**config.mk**
```make
export PLATFORM = ihp-sg13g2
export DESIGN_NAME = ahb2apb_bridge_p
export DESIGN_NICKNAME = d
export VERILOG_FILES = /design/src/rtl/ahb2apb_bridge_p.sv
export SDC_FILE = /design/constraint.sdc
export NUM_CORES = 1
export LEC_CHECK = 0
export BUFFER_PORTS_ARGS = -buffer_cell sg13g2_buf_4
export CAP_MARGIN = 20
export CELL_PAD_IN_SITES_DETAIL_PLACEMENT = 0
export CELL_PAD_IN_SITES_GLOBAL_PLACEMENT = 1
export CORE_MARGIN = 17
export CORE_UTILIZATION = 41
export CTS_BUF_LIST = sg13g2_buf_4 sg13g2_buf_8
export DETAILED_ROUTE_END_ITERATION = 16
export PLACE_DENSITY_LB_ADDON = 0.1
export SLEW_MARGIN = 20
export SYNTH_ARGS = -nofsm -noshare
export SYNTH_HDL_FRONTEND = slang
export SYNTH_SLANG_ARGS = --single-unit
```
**constraint.sdc**
```tcl
create_clock -name HCLK -period 2.3 [get_ports HCLK]
set_input_delay 0.23 -clock HCLK [delete_from_list [all_inputs] [get_ports HCLK]]
set_output_delay 0.23 -clock HCLK [all_outputs]
set_load 0.005 [all_outputs]
```
**src/rtl/ahb2apb_bridge_p.sv**
```systemverilog
// ahb2apb_bridge_p: AHB-Lite slave to APB4 master bridge. It decodes NUM_SLV equal windows,
// stretches AHB through PREADY, and answers PSLVERR, unmapped addresses and timeouts with ERROR.
module ahb2apb_bridge_p #(
  parameter int          NUM_SLV   = 3,
  parameter logic [31:0] BASE_ADDR = 32'h8000_0000,
  parameter int          WIN_LOG2  = 16,
  parameter int          TIMEOUT   = 0
) (
  input  logic                   HCLK,
  input  logic                   HRESETn,
  input  logic                   HSEL,
  input  logic [31:0]            HADDR,
  input  logic [1:0]             HTRANS,
  input  logic                   HWRITE,
  input  logic [2:0]             HSIZE,
  input  logic [31:0]            HWDATA,
  input  logic                   HREADY,
  output logic                   HREADYOUT,
  output logic [1:0]             HRESP,
  output logic [31:0]            HRDATA,
  output logic [31:0]            PADDR,
  output logic [NUM_SLV-1:0]     PSEL,
  output logic                   PENABLE,
  output logic                   PWRITE,
  output logic [31:0]            PWDATA,
  output logic [3:0]             PSTRB,
  input  logic [32*NUM_SLV-1:0]  PRDATA,
  input  logic [NUM_SLV-1:0]     PREADY,
  input  logic [NUM_SLV-1:0]     PSLVERR
);

  typedef enum logic [2:0] {
    ST_IDLE, ST_SETUP, ST_ACCESS, ST_DONE, ST_ERR1, ST_ERR2
  } state_t;

  localparam logic [31:0] HI_MASK   = ~((32'd1 << (WIN_LOG2 + 4)) - 32'd1);
  localparam logic [4:0]  NUM_SLV_W = 5'(NUM_SLV);
  localparam logic [15:0] TO_LAST   = 16'(TIMEOUT - 1);

  state_t      state_q, state_d;
  logic [31:0] addr_q, addr_d;
  logic        write_q, write_d;
  logic [2:0]  size_q, size_d;
  logic [3:0]  idx_q, idx_d;
  logic [31:0] pwdata_q, pwdata_d;
  logic [31:0] hrdata_q, hrdata_d;
  logic [15:0] tcnt_q, tcnt_d;

  logic        bus_ready;
  logic        accept;
  logic        mapped;
  logic [3:0]  hit_idx;
  logic        apb_active;
  logic [15:0] pready_all;
  logic [15:0] pslverr_all;
  logic [511:0] prdata_all;
  logic        sel_pready;
  logic        sel_pslverr;
  logic [31:0] sel_prdata;
  logic        unused_htrans0;

  // Zero-extend the per-slave buses so a 4-bit index always selects cleanly.
  assign pready_all     = 16'(PREADY);
  assign pslverr_all    = 16'(PSLVERR);
  assign prdata_all     = 512'(PRDATA);
  assign sel_pready     = pready_all[idx_q];
  assign sel_pslverr    = pslverr_all[idx_q];
  assign sel_prdata     = prdata_all[{idx_q, 5'd0} +: 32];
  assign unused_htrans0 = HTRANS[0];

  assign bus_ready = (state_q == ST_IDLE) || (state_q == ST_DONE) || (state_q == ST_ERR2);
  assign accept    = HSEL && HREADY && HTRANS[1] && bus_ready;
  assign hit_idx   = HADDR[WIN_LOG2 +: 4];
  assign mapped    = ((HADDR & HI_MASK) == (BASE_ADDR & HI_MASK)) && ({1'b0, hit_idx} < NUM_SLV_W);

  always_comb begin
    state_d  = state_q;
    addr_d   = addr_q;
    write_d  = write_q;
    size_d   = size_q;
    idx_d    = idx_q;
    pwdata_d = pwdata_q;
    hrdata_d = hrdata_q;
    tcnt_d   = tcnt_q;
    case (state_q)
      ST_IDLE, ST_DONE, ST_ERR2: begin
        state_d = ST_IDLE;
        if (accept) begin
          addr_d  = HADDR;
          write_d = HWRITE;
          size_d  = HSIZE;
          idx_d   = hit_idx;
          state_d = mapped ? ST_SETUP : ST_ERR1;
        end
      end
      ST_SETUP: begin
        state_d  = ST_ACCESS;
        pwdata_d = HWDATA;
        tcnt_d   = 16'd0;
      end
      ST_ACCESS: begin
        tcnt_d = tcnt_q + 16'd1;
        // A ready slave always wins over the timeout in the same cycle.
        if (sel_pready) begin
          if (sel_pslverr) begin
            state_d = ST_ERR1;
          end else begin
            state_d = ST_DONE;
            if (!write_q) hrdata_d = sel_prdata;
          end
        end else if ((TIMEOUT != 0) && (tcnt_q == TO_LAST)) begin
          state_d = ST_ERR1;
        end
      end
      ST_ERR1: state_d = ST_ERR2;
      default: state_d = ST_IDLE;
    endcase
  end

  always_ff @(posedge HCLK or negedge HRESETn) begin
    if (!HRESETn) begin
      state_q  <= ST_IDLE;
      addr_q   <= 32'd0;
      write_q  <= 1'b0;
      size_q   <= 3'd0;
      idx_q    <= 4'd0;
      pwdata_q <= 32'd0;
      hrdata_q <= 32'd0;
      tcnt_q   <= 16'd0;
    end else begin
      state_q  <= state_d;
      addr_q   <= addr_d;
      write_q  <= write_d;
      size_q   <= size_d;
      idx_q    <= idx_d;
      pwdata_q <= pwdata_d;
      hrdata_q <= hrdata_d;
      tcnt_q   <= tcnt_d;
    end
  end

  assign apb_active = (state_q == ST_SETUP) || (state_q == ST_ACCESS);

  always_comb begin
    PSEL = '0;
    for (int i = 0; i < NUM_SLV; i++) begin
      PSEL[i] = apb_active && (idx_q == 4'(i));
    end
  end

  always_comb begin
    PSTRB = 4'b0000;
    if (write_q) begin
      case (size_q)
        3'd0:    PSTRB = 4'b0001 << addr_q[1:0];
        3'd1:    PSTRB = 4'b0011 << {addr_q[1], 1'b0};
        default: PSTRB = 4'b1111;
      endcase
    end
  end

  assign HREADYOUT = bus_ready;
  assign HRESP     = ((state_q == ST_ERR1) || (state_q == ST_ERR2)) ? 2'b01 : 2'b00;
  assign HRDATA    = hrdata_q;
  assign PENABLE   = (state_q == ST_ACCESS);
  assign PADDR     = addr_q;
  assign PWRITE    = write_q;
  assign PWDATA    = (state_q == ST_SETUP) ? HWDATA : pwdata_q;

endmodule

```
Word-level counts from Yosys, hierarchy flattened
Cells that the tools add are included.

Bits in registers: 107. Input bits: 176. Output and inout port bits: 108. Logic and storage cells: 54.

$lt $le $gt $ge: 2. Equality and inequality tests: 10. Shifts and indexed selects: 3. Mux-type cells: 13. Bitwise gates (word level): 2. Reductions and logical operators: 17.

Operators by type and width (number): $shiftx A512 B10 Y32 (1); $mux W32 (1); $eq A12 B12 Y1 const B (1); $mux W3 (4); $pmux W3 S4 (1); $bmux W1 S4 (2); $pmux W4 S2 (1); $logic_and A1 B1 Y1 (7); $eq A3 B1 Y1 const B (2); $eq A3 B2 Y1 const B (2); $eq A3 B3 Y1 const B (2); $logic_not A3 Y1 (2); $lt A4 B5 Y1 const B (1); $eq A4 B1 Y1 const B (1); $eq A4 B2 Y1 const B (1); $logic_not A4 Y1 (1); $logic_or A1 B1 Y1 (4); $lt A4 B2 Y1 const B (1); $mux W4 (1); $reduce_and A4 Y1 (1); $shl A1 B2 Y4 const A (1); $shl A2 B2 Y4 const A (1); $mux W1 (3); $reduce_or A3 Y1 (1); 3 further kinds (4).

Depth between registers and ports, before layout
Gate-level depths: netlist of the first run.

Depth in word-level cells: 6. Mapped depth: 9. Depth with buffers taken out: 5.

Least setup slack after synthesis of the first run
OpenSTA, ideal clock, no wires.

Path type: register to register. From: register, netlist name PADDR[17]. To: register hrdata_q[0] (netlist: HRDATA[0]). Setup time: 0.122 ns. Arrival: 1.049 ns. Required time: 2.178 ns. Path slack: 1.130 ns. Stages on the path, launching flop included: 10. Buffers on the path: 4. Clock period less this slack: 1.170 ns. Cell sequence: dfrbpq_1 buf_8 nor2b_1 buf_4 nand3_1 nand3_1 or3_1 buf_8 buf_16 mux2_1.

RTL lines: end signal, assigned (RTL line 137) `hrdata_q <= hrdata_d;`; end, declared (RTL line 46) `logic [31:0] hrdata_q, hrdata_d;`.

Final worst setup path of the first run
From: register state_q[0]. To: output port PWDATA[10].

Word-level cells in the longest chain between the ends: 2.

Ends and longest elaborated chain: start, declared (RTL line 40) `state_t state_q, state_d;`; start signal, assigned (RTL line 131) `state_q <= state_d;`; $eq A3 B1 Y1 (RTL line 168) `assign PWDATA = (state_q == ST_SETUP) ? HWDATA : pwdata_q;`; $mux W32 (RTL line 168); end, declared (RTL line 25) `output logic [31:0] PWDATA,`.

Every way passes these cells.

==> results.cfg, run 1 <==
[routing]
ant_nets = 0
metal2Wirelength_um = 12300
top_layer = Metal4
drt-total-wl_um = 22600
drt_pass1_iterations = 4
num_vias = 3954
route.metal3.wl_um = 10000
drt_iter0_drc = 159
routed_via_density = 5.49
wl_per_cell_um = 31.4
wl_metal4_um = 254
drc_errors = 0

[sta]
fin_setup_tns_ns = 0
max-slew-margin-rel_pct = 76.4
finalCritPeriodShare_pct = 82.0
rsz0062_at_grt = no
min_period_ns = 1.89
setup_viol = 0
tightest_slew_ns = 0.591
drv_slew = 0
finClkSkew_ns = 0.00502
hold_viol = 0
layout_setup_ws_ns = 0.413
fmax_ghz = 0.530
drv_fanout = 1

[final_layout]
antennaDiodeCount = 0
drive_above_1_share_pct = 42.4
area_delta_synth_final_pct = 48.8
regArea_mm2 = 0.00505
multi_input_area_mm2 = 0.00349
fillers = 1033
final_nets = 889

[run_status]
violations = fanout limit
status = finished with violations

[logic_synthesis]
yosysTopAreaCell = dfrbpq_1
synth_nets = 571
synth_area_leaders = dfrbpq_1, mux2_1, a22oi_1
synth_seq_cells = 103
synth_cell_types = 29
synth_cells = 395
yosysTopAreaCellShare_pct = 55.7
yosys_warnings = 1
syn-cell-area_mm2 = 0.00906
synthFlopType = dfrbpq_1
syn-mean-instance-area_um2 = 22.9
ys_seq_area_share_pct = 55.7

[clocking]
cts_hold_buf = 0
cts_tree = done
cts_setup_buffers = 0
clk_pin_slew_ns = 0.03
ctsResizeCount = 0
htreeDepth = 4
cts.sinks = 103
cts_made_buffers = 17
clk_latency_ns = 0.23
clockRootBuffer = buf_8
clk_path_buf_depth = 2

[setup_path]
reg2reg_slack_ns = 0.71
critPathKind = reg2out
crit_required_ns = 2.07
cp-end-kind = output port
startpoint_type = flip-flop
cp_data_arrival_time_ns = 1.66
reg2reg_to = HRDATA[12]
cp_max_fo = 8
worst-r2r-cell-count = 7
r2r_start = PADDR[16]

[global_routing]
grt_use_total_pct = 8.95
grt_max_degree = 17
antenna_found_initial = 0
gr-total-overflow = 0
grt_pass1_vias = 4517
grt_pass1_wl_um = 33300

[run]
cap_violations = 0

[power]
leakagePower_nw = 615
vdd.ir_drop.worst_mv = 8.42
p_per_area_mw_per_mm2 = 592

[die]
core_mm2 = 0.0213
num_rows = 38
die_y_um = 183
die_area_mm2 = 0.0334
nWellTaps = 0
die_w_um = 183
num_io_pins = 284
initial_core_util_pct = 42.5

[placement]
gp_congestion = 0.566
dp_hpwl_um = 19400
dp_slack_ns = 0.652
port_buffers = 281

[hold_path]
min_to = PADDR[17]
whs_path_depth = 3
hold_start = HADDR[17]
min_path_type = in2reg
-- critical path: stages, from the launching register on --
cell	delay [ns]
dfrbpq_1	0.24
inv_1	0.07
nor3_1	0.48
buf_1	0.32
mux2_1	0.23
buf_4	0.09
-- routing by layer --
layer / up-vias / global-route usage [%]
Metal1: 2136 / -
Metal5: - / 0
Metal4: 0 / 0.201
Metal3: 34 / 14.2
Metal2: 1784 / 22.3
-- cell usage after synthesis, types with 3 or more instances --
cell / number
mux2_1: 131
o21ai_1: 9
and2_1: 5
buf_1: 18
nand2_1: 7
dfrbpq_1: 103
inv_1: 6
a22oi_1: 33
nor2_1: 37
nor4_1: 4
buf_4: 4
a21oi_1: 5
nand3_1: 4
buf_16: 3
nor2b_1: 5
buf_8: 6
-- flip-flops by register name, summed over array words and instances (netlist names) --
name,flops
idx_q,1
size_q,3
state_q,3
pwdata_q,32
PADDR,31
HRDATA,32
PWRITE,1
-- kinds of logic (layout without fill, tap and decap cells) --
kind of cell / after synthesis / count (layout) / synth area share, %
other: 1 / 1 / 0.0801
muxes: 131 / 131 / 26.2
xor gates and xnor gates: 2 / 2 / 0.320
buffers and inverters: 39 / 364 / 5.69
and+or+nand+nor: 72 / 72 / 6.65
AOI/OAI and AO/OA: 47 / 47 / 5.35
DFF: 103 / 103 / 55.7
-- layout make-up --
| type | count | area share (%) |
|---|---|---|
| timing repair buffer | 331 | 33.0 |
| sequential | 103 | 37.4 |
| multi-input combinational | 252 | 25.9 |
| clock inverter | 9 | 0.363 |
| clock buffer | 17 | 2.97 |
| inverter | 7 | 0.296 |
| tie | 1 | 0.0538 |
-- worst max-delay path by stage --
| stage | from | to | slack (ns) | cells after the start |
|---|---|---|---|---|
| finish | state_q[0] | PWDATA[10] | 0.41 | 5 |
| global route | state_q[0] | PWDATA[10] | 0.27 | 5 |
| CTS | state_q[0] | PWDATA[18] | 0.39 | 5 |
| detailed placement | state_q[0] | PWDATA[18] | 0.65 | 5 |
| global placement | state_q[0] | PWDATA[13] | 0.66 | 5 |
| floorplan | PADDR[17] | HRDATA[0] | 1.13 | 9 |
-- layout by cell type (no fill, tap or decap) --
cell type	n
a21oi_1	5
a22oi_1	33
and2_1	5
and4_1	1
buf_1	45
buf_2	5
buf_4	281
buf_8	17
dfrbpq_1	103
inv_1	15
inv_2	1
mux2_1	131
nand2_1	7
nand2b_1	2
nand3_1	4
nand3b_1	1
nand4_1	1
nor2_1	37
nor2b_1	5
nor3_1	1
nor3_2	1
nor4_1	4
o21ai_1	9
or2_1	2
or3_1	1
tielo	1
xnor2_1	1
xor2_1	1
-- metrics by stage --
stage	cells	cell area, um2	util (%)	power (mW)	hold WS, ns
global placement	694	13000	61.2	7.03	0.309
finish	720	13500	63.3	7.99	0.163
floorplan	395	9060	-	5.42	0.299
detailed placement	694	13000	61.2	7.09	0.312
CTS	720	13500	63.3	8.09	0.148
global route	720	13500	63.3	8.41	0.152
-- where the power goes --
group / switching [mW] / total (mW) / internal (mW)
clock network: 0.432 / 0.983 / 0.551
logic: 1.15 / 3.08 / 1.93
registers: 0.298 / 3.93 / 3.63
No activity file was read; power rests on OpenSTA's default activity.
==> run 2: changes to the inputs <==
--- a/config.mk
+++ b/config.mk
@@ -10,7 +10,7 @@
 export CELL_PAD_IN_SITES_DETAIL_PLACEMENT = 0
 export CELL_PAD_IN_SITES_GLOBAL_PLACEMENT = 1
 export CORE_MARGIN = 17
-export CORE_UTILIZATION = 41
+export CORE_UTILIZATION = 34
 export CTS_BUF_LIST = sg13g2_buf_4 sg13g2_buf_8
 export DETAILED_ROUTE_END_ITERATION = 16
 export PLACE_DENSITY_LB_ADDON = 0.1
==> constraint.sdc (replaced) <==
create_clock -name HCLK -period 1.6 [get_ports HCLK]
set_input_delay 0.16 -clock HCLK [delete_from_list [all_inputs] [get_ports HCLK]]
set_output_delay 0.16 -clock HCLK [all_outputs]
set_load 0.005 [all_outputs]
==> results.cfg, run 2 (same netlist as run 1, synthesis figures left out) <==
[setup_path]
r2r_start = state_q[2]
crit_required_ns = 1.44
worst-r2r-cell-count = 6
cp_top_family = buffers and inverters
cp_max_fo = 8
startpoint_type = flip-flop
path_cells = inv_1 > nor3_2 > buf_2 > buf_8 > buf_4 > mux2_1 > buf_4
path_buf_inv = 5
critical-path-max-stage-delay_ns = 0.24
path_common_cell = buf_4
critPathKind = reg2out
cpMaxStageDelayCell = dfrbpq_1
cp-end-kind = output port
reg2reg_slack_ns = 0.14
cp_data_arrival_time_ns = 1.32
reg2reg_to = PADDR[16]

[final_layout]
final_nets = 901
layout_common_cells = buf_4, mux2_1, dfrbpq_1
final_common_cell = buf_4
area_delta_synth_final_pct = 50.6
antennaDiodeCount = 0
instances_no_fill = 732
drive_above_1_share_pct = 43.3

[power]
p_per_area_mw_per_mm2 = 846
vdd.ir_drop.worst_mv = 8.45
leakagePower_nw = 879

[sta]
max-slew-margin-rel_pct = 89.6
drv_slew = 0
drv_fanout = 1
setup_viol = 0
finClkSkew_ns = 0.00623
hold_viol = 0
rsz0062_at_grt = no
layout_setup_ws_ns = 0.123
tightest_slew_ns = 0.261
finalCritPeriodShare_pct = 92.3
min_period_ns = 1.48
fmax_ghz = 0.677
holdWs_ns = 0.0852

[hold_path]
whs_path_depth = 3
min_to = PADDR[17]
hold_start = HADDR[17]
min_path_type = in2reg

[placement]
gp_congestion = 0.564
placed_cells_incl_taps = 702
dp_slack_ns = -0.0230
dp_hpwl_um = 20000
port_buffers = 281

[clocking]
cts_made_buffers = 17
clockRootBuffer = buf_8
clk_path_buf_depth = 2
clk_latency_ns = 0.23
cts_hold_buf = 0
cts.sinks = 103
cts_tree = done
clk_pin_slew_ns = 0.04
htreeDepth = 4

[routing]
drc_errors = 0
num_vias = 3925
drt-total-wl_um = 23200
routed_via_density = 5.36
ant_nets = 0
drt_pass1_iterations = 4
wl_per_cell_um = 31.7
drt_iter0_drc = 95

[die]
num_io_pins = 284
die_area_mm2 = 0.0389
num_rows = 42
nWellTaps = 0
die_y_um = 197
initial_core_util_pct = 35.1
core_mm2 = 0.0258
die_w_um = 197

[run_status]
status = finished with violations
violations = fanout limit

[global_routing]
grt_pass1_wl_um = 34400
grt_use_total_pct = 8.00
antenna_found_initial = 0
grt_max_degree = 17
gr-total-overflow = 0
grt_pass1_vias = 4562

[run]
cap_violations = 0
==> run 2: timing repair <==
| item | 4_1_cts | 5_1_grt |
|---|---|---|
| resized for setup | 2 | 3 |
| pin swaps | 0 | 1 |
| setup endpoints to repair | 25 | 40 |
| setup buffers | 0 | 4 |
==> run 2: final cells by class <==
| cell class | count | area [um2] |
|---|---|---|
| Clock inverter | 9 | 49.0 |
| Sequential cell | 103 | 5050 |
| Multi-Input combinational cell | 252 | 3500 |
| Tie cell | 1 | 7.26 |
| Inverter | 7 | 39.9 |
| Timing Repair Buffer | 343 | 4600 |
| Clock buffer | 17 | 401 |
| Fill cell | 1431 | 12200 |
==> run 2: worst max-delay path by stage <==
stage                     end  slack, ns  cells past startpoint       start
floorplan           HRDATA[0]       0.43                      9   PADDR[17]
global placement    PADDR[29]       0.15                      5  state_q[2]
detailed placement  PADDR[16]      -0.02                      6  state_q[2]
CTS                 PADDR[16]       0.03                      6  state_q[2]
global route        PWDATA[1]      0.006                      7  state_q[0]
finish              PWDATA[1]       0.12                      7  state_q[0]
==> run 2: power by group <==
group,internal (mW),switching (mW)
combinational,2.83,1.65
sequential,5.22,0.435
clock,0.792,0.633
==> run 2: worst reg2reg max path, stage delays in order (launching register included) <==
cell and delay, ns:
dfrbpq_1 0.24, xor2_1 0.12, o21ai_1 0.19, and4_2 0.29
buf_8 0.11, buf_1 0.19, mux2_1 0.20
==> run 2: layer usage <==
| metal | wire, um | up-vias | part of all wire [%] | global-route usage [%] |
|---|---|---|---|---|
| Metal1 | - | 2158 | - | - |
| Metal2 | 12700 | 1744 | 55 | 19.8 |
| Metal3 | 10300 | 23 | 45 | 13.0 |
| Metal4 | 117 | 0 | 0.50 | 0 |
| Metal5 | 0 | - | 0 | 0 |
==> run 2: per-stage QoR <==
step | area (um2) | total power [mW] | setup TNS (ns) | utilization, %
2_1_floorplan | 9060 | 7.80 | 0 | -
3_3_place_gp | 13100 | 10.2 | 0 | 50.9
3_5_place_dp | 13200 | 10.2 | -0.107 | 50.9
4_1_cts | 13600 | 11.7 | 0 | 52.7
5_1_grt | 13600 | 12.2 | 0 | 52.8
6_report | 13600 | 11.6 | 0 | 52.8
==> run 3: changes to the inputs <==
--- a/config.mk
+++ b/config.mk
@@ -5,6 +5,7 @@
 export SDC_FILE = /design/constraint.sdc
 export NUM_CORES = 1
 export LEC_CHECK = 0
+export ABC_CLOCK_PERIOD_IN_PS = 1600
 export BUFFER_PORTS_ARGS = -buffer_cell sg13g2_buf_4
 export CAP_MARGIN = 20
 export CELL_PAD_IN_SITES_DETAIL_PLACEMENT = 0
@@ -13,7 +14,9 @@
 export CORE_UTILIZATION = 34
 export CTS_BUF_LIST = sg13g2_buf_4 sg13g2_buf_8
 export DETAILED_ROUTE_END_ITERATION = 16
+export HOLD_SLACK_MARGIN = 0.12
 export PLACE_DENSITY_LB_ADDON = 0.1
+export RECOVER_POWER = 25
 export SLEW_MARGIN = 20
 export SYNTH_ARGS = -nofsm -noshare
 export SYNTH_HDL_FRONTEND = slang
==> results.cfg, run 3 (same netlist as run 1, synthesis figures left out) <==
[final_layout]
final_nets = 967
drive_above_1_share_pct = 39.3
final_common_cell = buf_4
stdcell_area_mm2 = 0.0147
regArea_mm2 = 0.00505
fin_util_pct = 57.0
antennaDiodeCount = 0
multi_input_area_mm2 = 0.00350
fillers = 1335
layout_common_cells = buf_4, mux2_1, dfrbpq_1
area_delta_synth_final_pct = 62.4

[hold_path]
min_path_type = in2reg

[sta]
max-slew-margin-rel_pct = 89.6
fin_setup_tns_ns = 0
rsz0062_at_grt = no
hold_viol = 0
finClkSkew_ns = 0.00627
drv_fanout = 1
drv_slew = 0
finalCritPeriodShare_pct = 92.5
fmax_ghz = 0.676
min_period_ns = 1.48
setup_viol = 0
tightest_slew_ns = 0.262

[die]
nWellTaps = 0
die_area_mm2 = 0.0389
num_io_pins = 284
die_w_um = 197
initial_core_util_pct = 35.1
die_y_um = 197
num_rows = 42
core_mm2 = 0.0258

[setup_path]
reg2reg_slack_ns = 0.14
path_buf_inv = 5
cp_max_fo = 8
startpoint_type = flip-flop
cp_top_family = buffers and inverters
cp_data_arrival_time_ns = 1.32
critical-path-max-stage-delay_ns = 0.24
cp-end-kind = output port
critPathKind = reg2out
path_cells = inv_1 > nor3_2 > buf_2 > buf_8 > buf_4 > mux2_1 > buf_4
path_common_cell = buf_4
crit_required_ns = 1.44
cpMaxStageDelayCell = dfrbpq_1

[placement]
gp_congestion = 0.564
dpl-instance-area_mm2 = 0.0132
dp_hpwl_um = 20000
port_buffers = 281

[clocking]
clk_pin_slew_ns = 0.04
clockRootBuffer = buf_8
clk_path_buf_depth = 2
cts_tree = done
clk_latency_ns = 0.24
cts_made_buffers = 17
cts.sinks = 103
htreeDepth = 4

[routing]
drc_errors = 0
num_vias = 4189
ant_nets = 0
drt-total-wl_um = 24000
wl_per_cell_um = 30.1
drt_pass1_iterations = 4
routed_via_density = 5.25
drt_iter0_drc = 118

[power]
p_per_area_mw_per_mm2 = 793
leakagePower_nw = 840
vdd.ir_drop.worst_mv = 9.30

[run]
cap_violations = 0

[global_routing]
antenna_found_initial = 0
grt_max_degree = 17
gr-total-overflow = 0
grt_use_total_pct = 8.18
grt_pass1_wl_um = 35500
grt_pass1_vias = 4774

[run_status]
violations = fanout limit
status = finished with violations
==> run 3: cell type report <==
type,instances,area share (%)
tie cells,1,0.0493
repair buffers,409,38.5
clock buffers,17,2.73
clock inverters,9,0.333
inverters,7,0.271
multi-input cells,252,23.8
flip-flops and latches,103,34.3
==> run 3: what timing repair did <==
item                       CTS  global route
pin swaps                    0             1
hold buffers                42            24
resized for setup            2             3
setup endpoints to repair   25            38
setup buffers                0             4
hold endpoints to repair    42            24
==> run 3: path summary, 6_finish.rpt <==
check	end	depth (start not counted)	startpoint
worst max-delay path	PWDATA[25]	7	state_q[0]
worst min-delay path	pwdata_q[24]	2	HWDATA[24]
worst max register to register	PADDR[16]	6	state_q[2]
worst min register to register	HRDATA[28]	1	HRDATA[28]
max in group asynchronous	PADDR[10]	4	HRESETn
min in group asynchronous	pwdata_q[5]	2	HRESETn
==> run 3: power breakdown <==
| part | switching [mW] | internal (mW) |
|---|---|---|
| clock | 0.631 | 0.792 |
| combinational | 1.68 | 2.91 |
| sequential | 0.438 | 5.22 |
| total | 2.75 | 8.92 |
==> run 3: per-layer routing <==
layer / up-vias / GRT usage, % / wire [um]
Metal5: - / 0 / 0
Metal4: 0 / 0 / 147
Metal3: 14 / 13.1 / 10500
Metal2: 1883 / 20.5 / 13400
Metal1: 2292 / - / -
==> run 3: metrics by stage <==
stage | std cells | total power, mW | hold WS, ns | setup WS (ns)
finish | 798 | 11.7 | 0.141 | 0.120
global route | 798 | 12.3 | 0.123 | 0.000630
CTS | 770 | 11.8 | 0.121 | 0.0325
detailed placement | 702 | 10.2 | 0.312 | -0.0230
global placement | 701 | 10.2 | 0.309 | 0.150
floorplan | 395 | 7.80 | 0.256 | 0.430
